$ cat src/rtl/ntt_sched.sv
// Address/twiddle sequencer for a single Kyber butterfly: walks the 7 layers of a
// 256-point forward or inverse NTT, one butterfly per cycle, and replays the addresses as writes.
module ntt_sched #(
   parameter int LAT = 4
) (
   input  logic       i_clk,
   input  logic       i_rst,
   input  logic       i_start,
   input  logic       i_inv,
   output logic       o_busy,
   output logic       o_done,
   output logic [1:0] o_bf_mode,
   output logic       o_rd_en,
   output logic [7:0] o_rd_addr_a,
   output logic [7:0] o_rd_addr_b,
   output logic [6:0] o_tw_addr,
   output logic       o_wr_en,
   output logic [7:0] o_wr_addr_a,
   output logic [7:0] o_wr_addr_b
);

   localparam int DW = (LAT > 1) ? $clog2(LAT) : 1;
   localparam logic [DW-1:0] DLAST = DW'(LAT - 1);

   typedef enum logic [1:0] {
      S_IDLE  = 2'd0,
      S_RUN   = 2'd1,
      S_DRAIN = 2'd2,
      S_DONE  = 2'd3
   } state_t;

   state_t          r_state, w_state_nxt;
   logic [6:0]      r_i, w_i_nxt;
   logic [2:0]      r_l, w_l_nxt;
   logic            r_inv, w_inv_nxt;
   logic [DW-1:0]   r_dcnt, w_dcnt_nxt;
   logic            w_run_nxt, w_busy_nxt;
   logic [3:0]      w_s;
   logic [7:0]      w_i8, w_len, w_g, w_o, w_a, w_b;
   logic [6:0]      w_tw;
   logic [16:0]     r_dly [LAT];

   always_ff @(posedge i_clk) begin
      if (i_rst) begin
         r_state <= S_IDLE;
         r_i     <= 7'd0;
         r_l     <= 3'd0;
         r_inv   <= 1'b0;
         r_dcnt  <= '0;
      end else begin
         r_state <= w_state_nxt;
         r_i     <= w_i_nxt;
         r_l     <= w_l_nxt;
         r_inv   <= w_inv_nxt;
         r_dcnt  <= w_dcnt_nxt;
      end
   end

   always_comb begin
      w_state_nxt = r_state;
      w_i_nxt     = r_i;
      w_l_nxt     = r_l;
      w_inv_nxt   = r_inv;
      w_dcnt_nxt  = r_dcnt;
      case (r_state)
         S_IDLE: begin
            if (i_start) begin
               w_state_nxt = S_RUN;
               w_inv_nxt   = i_inv;
               w_l_nxt     = 3'd0;
               w_i_nxt     = 7'd0;
            end else begin
               w_state_nxt = S_IDLE;
            end
         end
         S_RUN: begin
            if (r_i == 7'd127) begin
               w_state_nxt = S_DRAIN;
               w_i_nxt     = 7'd0;
               w_dcnt_nxt  = '0;
            end else begin
               w_i_nxt = r_i + 7'd1;
            end
         end
         // Read-free gap so the previous layer's results land before the next layer reads them
         S_DRAIN: begin
            if (r_dcnt == DLAST) begin
               if (r_l == 3'd6) begin
                  w_state_nxt = S_DONE;
               end else begin
                  w_state_nxt = S_RUN;
                  w_l_nxt     = r_l + 3'd1;
               end
            end else begin
               w_dcnt_nxt = r_dcnt + DW'(1);
            end
         end
         S_DONE:  w_state_nxt = S_IDLE;
         default: w_state_nxt = S_IDLE;
      endcase
   end

   // Outputs are registered from next-state values; w_s = log2(len), so g/o are shift/mask
   always_comb begin
      w_run_nxt  = (w_state_nxt == S_RUN);
      w_busy_nxt = (w_state_nxt == S_RUN) || (w_state_nxt == S_DRAIN);
      w_s        = w_inv_nxt ? (4'd1 + {1'b0, w_l_nxt}) : (4'd7 - {1'b0, w_l_nxt});
      w_i8       = {1'b0, w_i_nxt};
      w_len      = 8'd1 << w_s;
      w_g        = w_i8 >> w_s;
      w_o        = w_i8 & (w_len - 8'd1);
      w_a        = (w_g << (w_s + 4'd1)) | w_o;
      w_b        = w_a | w_len;
      // INTT: 256/len wraps to 0 at len=2 in 7 bits, so 0-1-g still yields 127-g
      w_tw       = w_inv_nxt ? ((7'd1 << (4'd8 - w_s)) - 7'd1 - w_g[6:0])
                             : ((7'd1 << (4'd7 - w_s)) + w_g[6:0]);
   end

   always_ff @(posedge i_clk) begin
      if (i_rst) begin
         o_busy      <= 1'b0;
         o_done      <= 1'b0;
         o_bf_mode   <= 2'b11;
         o_rd_en     <= 1'b0;
         o_rd_addr_a <= 8'd0;
         o_rd_addr_b <= 8'd0;
         o_tw_addr   <= 7'd0;
      end else begin
         o_busy      <= w_busy_nxt;
         o_done      <= (w_state_nxt == S_DONE);
         o_bf_mode   <= w_busy_nxt ? {1'b0, w_inv_nxt} : 2'b11;
         o_rd_en     <= w_run_nxt;
         o_rd_addr_a <= w_run_nxt ? w_a : 8'd0;
         o_rd_addr_b <= w_run_nxt ? w_b : 8'd0;
         o_tw_addr   <= w_run_nxt ? w_tw : 7'd0;
      end
   end

   always_ff @(posedge i_clk) begin
      if (i_rst) begin
         for (int k = 0; k < LAT; k++) r_dly[k] <= 17'd0;
      end else begin
         r_dly[0] <= {o_rd_en, o_rd_addr_a, o_rd_addr_b};
         for (int k = 1; k < LAT; k++) r_dly[k] <= r_dly[k-1];
      end
   end

   assign o_wr_en     = r_dly[LAT-1][16];
   assign o_wr_addr_a = r_dly[LAT-1][15:8];
   assign o_wr_addr_b = r_dly[LAT-1][7:0];

endmodule

$ cat config.mk
export PLATFORM = asap7
export DESIGN_NAME = ntt_sched
export DESIGN_NICKNAME = d
export VERILOG_FILES = /design/src/rtl/ntt_sched.sv
export SDC_FILE = /design/constraint.sdc
export NUM_CORES = 1
export LEC_CHECK = 0
export ABC_AREA = 0
export BUFFER_PORTS_ARGS = -buffer_cell BUFx2_ASAP7_75t_R
export CORE_MARGIN = 3
export CORE_UTILIZATION = 35
export CORNER = TC
export DETAILED_ROUTE_END_ITERATION = 12
export PLACE_DENSITY = 0.53
export SLEW_MARGIN = 0
export SYNTH_ARGS = -nofsm -noshare
export SYNTH_HDL_FRONTEND = slang
export SYNTH_SLANG_ARGS = --single-unit
$ cat constraint.sdc
# times in ps, capacitances in fF
create_clock -name i_clk -period 1040 [get_ports i_clk]
set_input_delay 208 -clock i_clk [delete_from_list [all_inputs] [get_ports i_clk]]
set_output_delay 208 -clock i_clk [all_outputs]
set_load 2 [all_outputs]
==> results.txt, run 1 <==
Syn Std Cell Area - 69.0 sq um
Die H - 20.0 um
Register Area - 32.4 sq um
crit end category - flop
status - complete, no violations
placed inst area - 73.1 sq um
Core Area - 193 sq um
global-route usage over all layers - 3.72%
Initial Util - 35.8%
final core occ - 39.3%
post-CTS sizing - 0
Worst VDD drop - 0.770 mV
dpl hpwl - 939 um
worst-path maximum fanout - 16
# fillers - 929
hold_buf cts - 0
HP Class - reg -> reg
period utilization - 54.9%
Clock Latency Late Sink - 69 ps
CTS sink cnt - 111
Tmin final - 571 ps
final net count - 551
share of layout cells above drive strength 1 - 27.5%
vias in the first global route - 3,761
Critical Path RT - 1096 ps
cell area after layout - 75.7 sq um
Routability Congestion - 0.536
Fin. Hold Viols - 0
num rows - 51
vias - 4,217
Worst Setup Start Kind - primary input
number of DRC markers in iteration 0 - 75
RSZ-0062 raised after global routing - no
kind of critical path - in -> reg
area of the multi-input gates - 31.0 sq um
clock slew at the register clock pins of the worst setup and hold paths - 33 ps
Die W - 20.0 um
Syn Area/Cell - 0.133 sq um
number of vias per cell - 6.45
sequential fraction of the synthesis area - 46.9%
Mapped Cells - 518
crit path DAT - 627 ps
max-cap viol count - 0
Fmax - 1.75 GHz
# diodes - 0
ys async rst share - 0%
largest net degree at the start of global routing - 53
Main synth FF type - DFFHQNx1
max_slew headroom - 36.7%
final slew viol count - 0
r2r setup slk - 482 ps
CTS H-Tree Depth - 3
Clk Tree Root Cell - BUFx4
Setup TNS - 0 ps
first-pass GRT wire length - 1940 um
area grow syn2layout - 9.63%
wirelength, routed - 1250 um
IO Port Bufs - 48
CTS tree - built
Overflow after GRT - 0
clock buffer depth - 2
flop and latch count out of synthesis - 111
drt wl/cell - 1.91 um
syn_nets - 522
CTS Buf Count - 9
Yosys Warn Count - 1
worst clock skew - 5.20 ps
die area - 402 sq um
power per cell area - 3140 nW/um^2
setup-violating endpoint count in the final report - 0
Pre-Repair DR Iteration Count - 4
Yosys cell types - 36
# DRC - 0
setup bufs post-CTS - 0
Slew @ Worst Pin - 203 ps
Final ANT Viol Nets - 0
I/O pins - 49
leak pwr - 66.1 nW
==> cells in the final DEF (no fill, tap or decap), types with 14 or more instances in the layout <==
cell | netlist | routed
AO21x1 | 23 | 23
BUFx2 | 22 | 47
DFFHQNx1 | 111 | 111
NAND2x1 | 16 | 16
OA211x2 | 14 | 14
OA21x2 | 22 | 22
INVx1 | 70 | 70
NOR2x1 | 88 | 88
AND3x1 | 22 | 22
AND2x2 | 22 | 22
==> through the flow <==
stage / hold slack, ps / power, mW / setup slack [ps] / cells
after floorplan: 48.9 / 0.156 / 507 / 518
after global placement: 48.8 / 0.160 / 398 / 638
after detailed placement: 49.1 / 0.160 / 396 / 638
after CTS: 44.1 / 0.240 / 473 / 654
after global routing: 44.6 / 0.245 / 459 / 654
final: 43.7 / 0.238 / 469 / 654
==> layout make-up <==
class                   instances  share of cell area [%]
repair buffers                 49                    4.76
multi-input cells             304                    40.9
clock inverters                 4                   0.886
clock buffers                  12                    2.52
inverters                      72                    4.20
flip-flops and latches        111                    42.8
well taps                     102                    3.93
==> layer usage <==
| metal | track usage [%] | vias up | wire [um] |
|---|---|---|---|
| M7 | 0 | - | 0 |
| M6 | 0 | 0 | 0 |
| M5 | 1.20 | 0 | 35 |
| M4 | 1.52 | 38 | 115 |
| M3 | 7.33 | 187 | 600 |
| M2 | 8.03 | 2239 | 496 |
| M1 | - | 1753 | - |
==> report_power, final <==
| part | switching (mW) | internal [mW] |
|---|---|---|
| Sequential | 0.00200 | 0.129 |
| Clock | 0.0447 | 0.0394 |
| Combinational | 0.0132 | 0.00918 |
==> registers in the layout, indices dropped and copies added (netlist names) <==
name,count
o_tw_addr,7
o_done,1
r_dcnt,2
o_busy,1
r_inv,1
o_bf_mode,2
r_dly,68
r_i,7
o_rd_addr_b,8
o_rd_en,1
o_rd_addr_a,8
r_state,2
r_l,3
==> worst max-delay path, cell delays in order <==
cell	delay, ps
BUFx2	21
AND3x1	40
AOI221x1	84
OA211x2	89
OR4x1	49
NAND2x1	22
OA21x2	29
AO22x2	28
AND3x1	29
OA21x2	23
==> worst paths after layout <==
check,end,start,depth (start not counted)
worst max-delay path,o_rd_addr_b[1]$_SDFF_PP0_,i_start,10
worst min-delay path,r_dly[2][16]$_SDFF_PP0_,r_dly[1][16]$_SDFF_PP0_,1
worst max register to register,o_rd_addr_b[7]$_SDFF_PP0_,r_state[0]$_SDFF_PP0_,10
worst min register to register,r_dly[2][16]$_SDFF_PP0_,r_dly[1][16]$_SDFF_PP0_,1
==> cell usage after synthesis (7+ instances only) <==
master	instances	area share, %
OA21x2	22	3.3
BUFx2	22	2.3
AOI21x1	8	1.4
AND2x2	22	2.8
OR2x2	7	0.89
INVx1	70	4.4
OR4x1	8	1.2
OR3x1	12	1.5
XNOR2x2	7	1.6
NAND2x1	16	2.0
BUFx3	7	0.89
DFFHQNx1	111	47
AO21x1	23	2.9
NOR2x1	88	11
AND3x1	22	2.8
OA211x2	14	2.4
AO32x1	9	1.5
OAI21x1	7	1.2
==> cell families after synthesis <==
| family | count (synthesis) | synth area share, % |
|---|---|---|
| AOI/OAI and AO/OA | 106 | 17.8 |
| xor gates and xnor gates | 7 | 1.63 |
| and+or+nand+nor | 191 | 25.4 |
| buffers and inverters | 103 | 8.24 |
| DFF | 111 | 46.9 |
No activity file was read; power rests on OpenSTA's default activity.
==> run 2, diff against run 1 <==
- PLACE_DENSITY: 0.53 -> 0.55
- clock period: 1040 -> 520 ps (I/O delays scaled with it)
==> run 2 against run 1 <==
  * Global-route usage is 0.17 points higher
  * Highest routed layer unchanged
  * Sequential power increased by 100%
  * Utilization is 0.63 points higher
==> results.txt, run 2 (synthesized netlist as in run 1, its figures left out) <==
status - complete, no violations
HP Class - reg -> reg
# fillers - 934
setup-violating endpoint count in the final report - 0
Slew @ Worst Pin - 199 ps
Clk Tree Root Cell - BUFx4
crit path DAT - 547 ps
drt wl/cell - 1.92 um
CP Buf/Inv Count - 2
Core Area - 193 sq um
hold_buf cts - 0
wirelength, routed - 1280 um
Biggest register - r_dly
crit path max-delay cell type - DFFHQNx1
placed inst area - 74.3 sq um
period utilization - 92.2%
num rows - 51
cell area after layout - 76.9 sq um
Overflow after GRT - 0
final net count - 564
Critical Path Max Stage Delay - 89 ps
Pre-Repair DR Iteration Count - 3
first-pass GRT wire length - 2040 um
clock buffer depth - 2
die area - 402 sq um
CTS sink cnt - 111
total power - 454 uW
leak pwr - 67.9 nW
Initial Util - 35.8%
IO Port Bufs - 48
Die W - 20.0 um
global-route usage over all layers - 3.89%
crit end category - flop
Final Non-Filler Cells - 667
max_slew headroom - 37.9%
vias - 4,254
vias in the first global route - 3,945
Top Registers - r_dly: 68 flops, o_rd_addr_a: 8 flops, o_rd_addr_b: 8 flops
M4 wire length - 121 um
Fmax - 2.09 GHz
kind of critical path - reg -> reg
RSZ-0062 raised after global routing - no
placed cell count - 651
crit path cell chain - INVx2 -> OR4x1 -> AOI221x1 -> BUFx3 -> AO21x1 -> XNOR2x2 -> OR4x1 -> OA21x2 -> AO22x2 -> AO21x2 -> AO21x2
Routability Congestion - 0.523
I/O pins - 49
M2 Routed Length - 489 um
dpl hpwl - 972 um
CTS tree - built
Final ANT Viol Nets - 0
commonest cells after routing, fill and taps aside - DFFHQNx1, NOR2x1, INVx1, BUFx2, AO21x1
setup bufs post-CTS - 0
worst clock skew - 5.97 ps
post-CTS sizing - 0
Fin. Hold Viols - 0
clock slew at the register clock pins of the worst setup and hold paths - 35 ps
power per cell area - 5910 nW/um^2
Worst Setup Start Kind - flop
CTS H-Tree Depth - 3
share of layout cells above drive strength 1 - 29.2%
Die H - 20.0 um
worst-path maximum fanout - 14
number of DRC markers in iteration 0 - 96
area grow syn2layout - 11.4%
delay-heaviest family, CP - compound AO/OA/AOI/OAI gates
max-cap viol count - 0
M3 wire length - 653 um
most common cell after layout, fill and taps aside - DFFHQNx1
# diodes - 0
max FFs per register - 68
final slew viol count - 0
Setup TNS - 0 ps
Worst VDD drop - 1.88 mV
largest net degree at the start of global routing - 80
# DRC - 0
number of vias per cell - 6.38
Tmin final - 479 ps
Critical Path RT - 588 ps
CTS Buf Count - 9
Clock Latency Late Sink - 70 ps
==> run 2: final timing paths <==
path                                        startpoint                   endpoint  slack [ps]  cells past startpoint
worst max register to register   r_state[0]$_SDFF_PP0_  o_rd_addr_b[7]$_SDFF_PP0_          41                     11
worst min-delay path            r_dly[0][8]$_SDFF_PP0_     r_dly[1][8]$_SDFF_PP0_          42                      1
worst max-delay path             r_state[0]$_SDFF_PP0_  o_rd_addr_b[7]$_SDFF_PP0_          41                     11
worst min register to register  r_dly[0][8]$_SDFF_PP0_     r_dly[1][8]$_SDFF_PP0_          42                      1
==> run 2: cell type report <==
class | instances | area [sq um] | area share (%)
flip-flops and latches | 111 | 32.4 | 42.1
multi-input cells | 304 | 31.0 | 40.3
repair buffers | 62 | 4.86 | 6.32
inverters | 72 | 3.18 | 4.14
well taps | 102 | 2.97 | 3.87
clock inverters | 6 | 1.41 | 1.84
clock buffers | 10 | 1.12 | 1.46
==> run 2: through the flow <==
| step | utilization, % | hold slack [ps] | setup WS (ps) |
|---|---|---|---|
| floorplan | - | 48.9 | 68.7 |
| global placement | 38.6 | 48.9 | 48.3 |
| detailed placement | 38.6 | 49.1 | 40.3 |
| CTS | 39.9 | 42.9 | 45.5 |
| global route | 39.9 | 44.2 | 29.9 |
| finish | 39.9 | 41.8 | 40.6 |
==> run 2: power breakdown <==
| part | switching [mW] | internal, mW | total [mW] |
|---|---|---|---|
| Combinational | 0.0279 | 0.0195 | 0.0475 |
| Sequential | 0.00328 | 0.258 | 0.262 |
| Clock | 0.0949 | 0.0501 | 0.145 |
| Total | 0.126 | 0.328 | 0.454 |
==> run 2: worst register-to-register path, stage delays in order, from the launching register on <==
cell      delay, ps
DFFHQNx1         89
INVx2            32
OR4x1            47
AOI221x1         27
BUFx3            42
AO21x1           33
XNOR2x2          48
OR4x1            47
OA21x2           27
AO22x2           33
AO21x2           29
AO21x2           25
==> run 2: layer usage <==
metal,vias to the layer above,share of wire (%),global-route usage [%]
M1,1779,-,-
M2,2234,38,8.38
M3,208,51,8.01
M4,33,9.4,1.67
M5,0,1.5,0.732
M6,0,0,0
M7,-,0,0
==> run 3, diff against run 2 <==
- PLACE_DENSITY: 0.55 -> unset
==> run 3 against run 2 <==
  * Fmax rose by 0.65%
  * Combinational power fell by 0.8%
  * Die area did not move
  * Sequential power barely moved
  * Routed wire length fell by 2.7%
  * Count of clock-buffer cells in the layout did not move
  * Critical path depth fell by 1
  * Clock skew rose by 1.1 ps
  * Design area barely moved
  * First-iteration DRC count rose by 8.3%
  * Utilization barely moved
  * Critical path type unchanged
  * Largest cell class unchanged
  * Largest power group unchanged
==> results.txt, run 3 (synthesized netlist as in run 1, its figures left out) <==
# fillers - 916
period utilization - 91.6%
Initial Util - 35.8%
crit path DAT - 533 ps
Setup crit start - r_i[0]$_SDFF_PP0_
dpl hpwl - 952 um
max-cap viol count - 0
wirelength, routed - 1250 um
Die W - 20.0 um
total power - 449 uW
area grow syn2layout - 11.4%
# diodes - 0
Fmax - 2.10 GHz
post-CTS sizing - 0
status - complete, no violations
setup-violating endpoint count in the final report - 0
hold_buf cts - 0
cell area after layout - 76.9 sq um
Clock Latency Late Sink - 71 ps
final slew viol count - 0
CTS H-Tree Depth - 3
WHS Path Cells - 1
Top Registers - r_dly: 68 flops, o_rd_addr_a: 8 flops, o_rd_addr_b: 8 flops
R2R depth - 10
CTS sink cnt - 111
placed inst area - 74.2 sq um
clock slew at the register clock pins of the worst setup and hold paths - 33 ps
most common cell after layout, fill and taps aside - DFFHQNx1
drt wl/cell - 1.87 um
CTS Buf Count - 9
Clk Tree Root Cell - BUFx4
number of vias per cell - 6.44
Setup TNS - 0 ps
Worst VDD drop - 1.77 mV
setup bufs post-CTS - 0
vias - 4,287
share of layout cells above drive strength 1 - 29.1%
crit end category - flop
die area - 402 sq um
Pre-Repair DR Iteration Count - 4
Routability Congestion - 0.598
Hold Crit Start - r_dly[1][4]$_SDFF_PP0_
worst-path maximum fanout - 7
r2r startpoint - r_i[0]$_SDFF_PP0_
first-pass GRT wire length - 1960 um
FF-to-FF End - o_rd_addr_b[1]$_SDFF_PP0_
Final ANT Viol Nets - 0
IO Port Bufs - 48
Worst Setup Start Kind - flop
Die H - 20.0 um
Biggest register - r_dly
HP Class - reg -> reg
Slew @ Worst Pin - 211 ps
# DRC - 0
kind of critical path - reg -> reg
vias in the first global route - 3,859
power per cell area - 5840 nW/um^2
Tmin final - 476 ps
RSZ-0062 raised after global routing - no
commonest cells after routing, fill and taps aside - DFFHQNx1, NOR2x1, INVx1, BUFx2, AO21x1
final net count - 563
max FFs per register - 68
hold slack - 42.2 ps
largest net degree at the start of global routing - 80
Critical Path RT - 577 ps
number of DRC markers in iteration 0 - 104
CTS tree - built
leak pwr - 67.4 nW
r2r setup slk - 44 ps
Fin. Hold Viols - 0
global-route usage over all layers - 3.73%
Overflow after GRT - 0
num rows - 51
I/O pins - 49
Core Area - 193 sq um
max_slew headroom - 34.1%
clock buffer depth - 2
Critical Path End - o_rd_addr_b[1]$_SDFF_PP0_
worst clock skew - 7.03 ps
## run 3: cell types whose count changed in the layout (fill, tap and decap cells not counted), sizes merged
cell	delta
BUF	-1
CKINVDC	+1
INV	-1
## run 3: layout make-up
type / count / area (sq um) / share of cell area [%]
Inverter: 72 / 3.18 / 4.14
Sequential cell: 111 / 32.4 / 42.1
Multi-Input combinational cell: 304 / 31.0 / 40.3
Clock buffer: 10 / 1.12 / 1.46
Tap cell: 102 / 2.97 / 3.87
Timing Repair Buffer: 61 / 4.77 / 6.20
Clock inverter: 6 / 1.49 / 1.94
## run 3: worst min path at each step
stage,end,slack (ps)
floorplan,r_dly[1][0]$_SDFF_PP0_,49
global placement,r_dly[2][15]$_SDFF_PP0_,49
detailed placement,r_dly[3][12]$_SDFF_PP0_,49
CTS,r_dly[2][4]$_SDFF_PP0_,44
global route,r_dly[2][5]$_SDFF_PP0_,46
finish,r_dly[2][4]$_SDFF_PP0_,42
## run 3: routing by layer
| layer | wire length [um] | GRT usage (%) | vias up |
|---|---|---|---|
| M7 | 0 | 0 | - |
| M6 | 0 | 0 | 0 |
| M5 | 24 | 0.791 | 0 |
| M4 | 126 | 1.88 | 36 |
| M3 | 600 | 7.22 | 238 |
| M2 | 497 | 8.25 | 2236 |
| M1 | - | - | 1777 |
## run 3: worst max-delay path, stage by stage, from the launching register on
cell and delay (ps):
DFFHQNx1 78, OR5x1 73, OR4x1 43, OA211x2 50, OA211x2 37, OR4x1 47, NAND2x1 22, OA21x2 29
AO22x2 28, AND3x1 29, OA21x2 23
## run 3: power by group
group	total, mW	internal [mW]	switching (mW)	leakage (nW)
registers	0.262	0.259	0.00341	24.5
clock network	0.140	0.0484	0.0914	2.27
logic	0.0471	0.0195	0.0276	40.7
total	0.449	0.326	0.122	67.4
## run 3: stage by stage
step,std cells,worst slack [ps],util [%]
6_report,666,43.7,39.9
5_1_grt,666,36.3,39.9
4_1_cts,666,49.3,39.9
3_5_place_dp,650,42.1,38.5
3_3_place_gp,650,47.4,38.5
2_1_floorplan,518,68.7,-
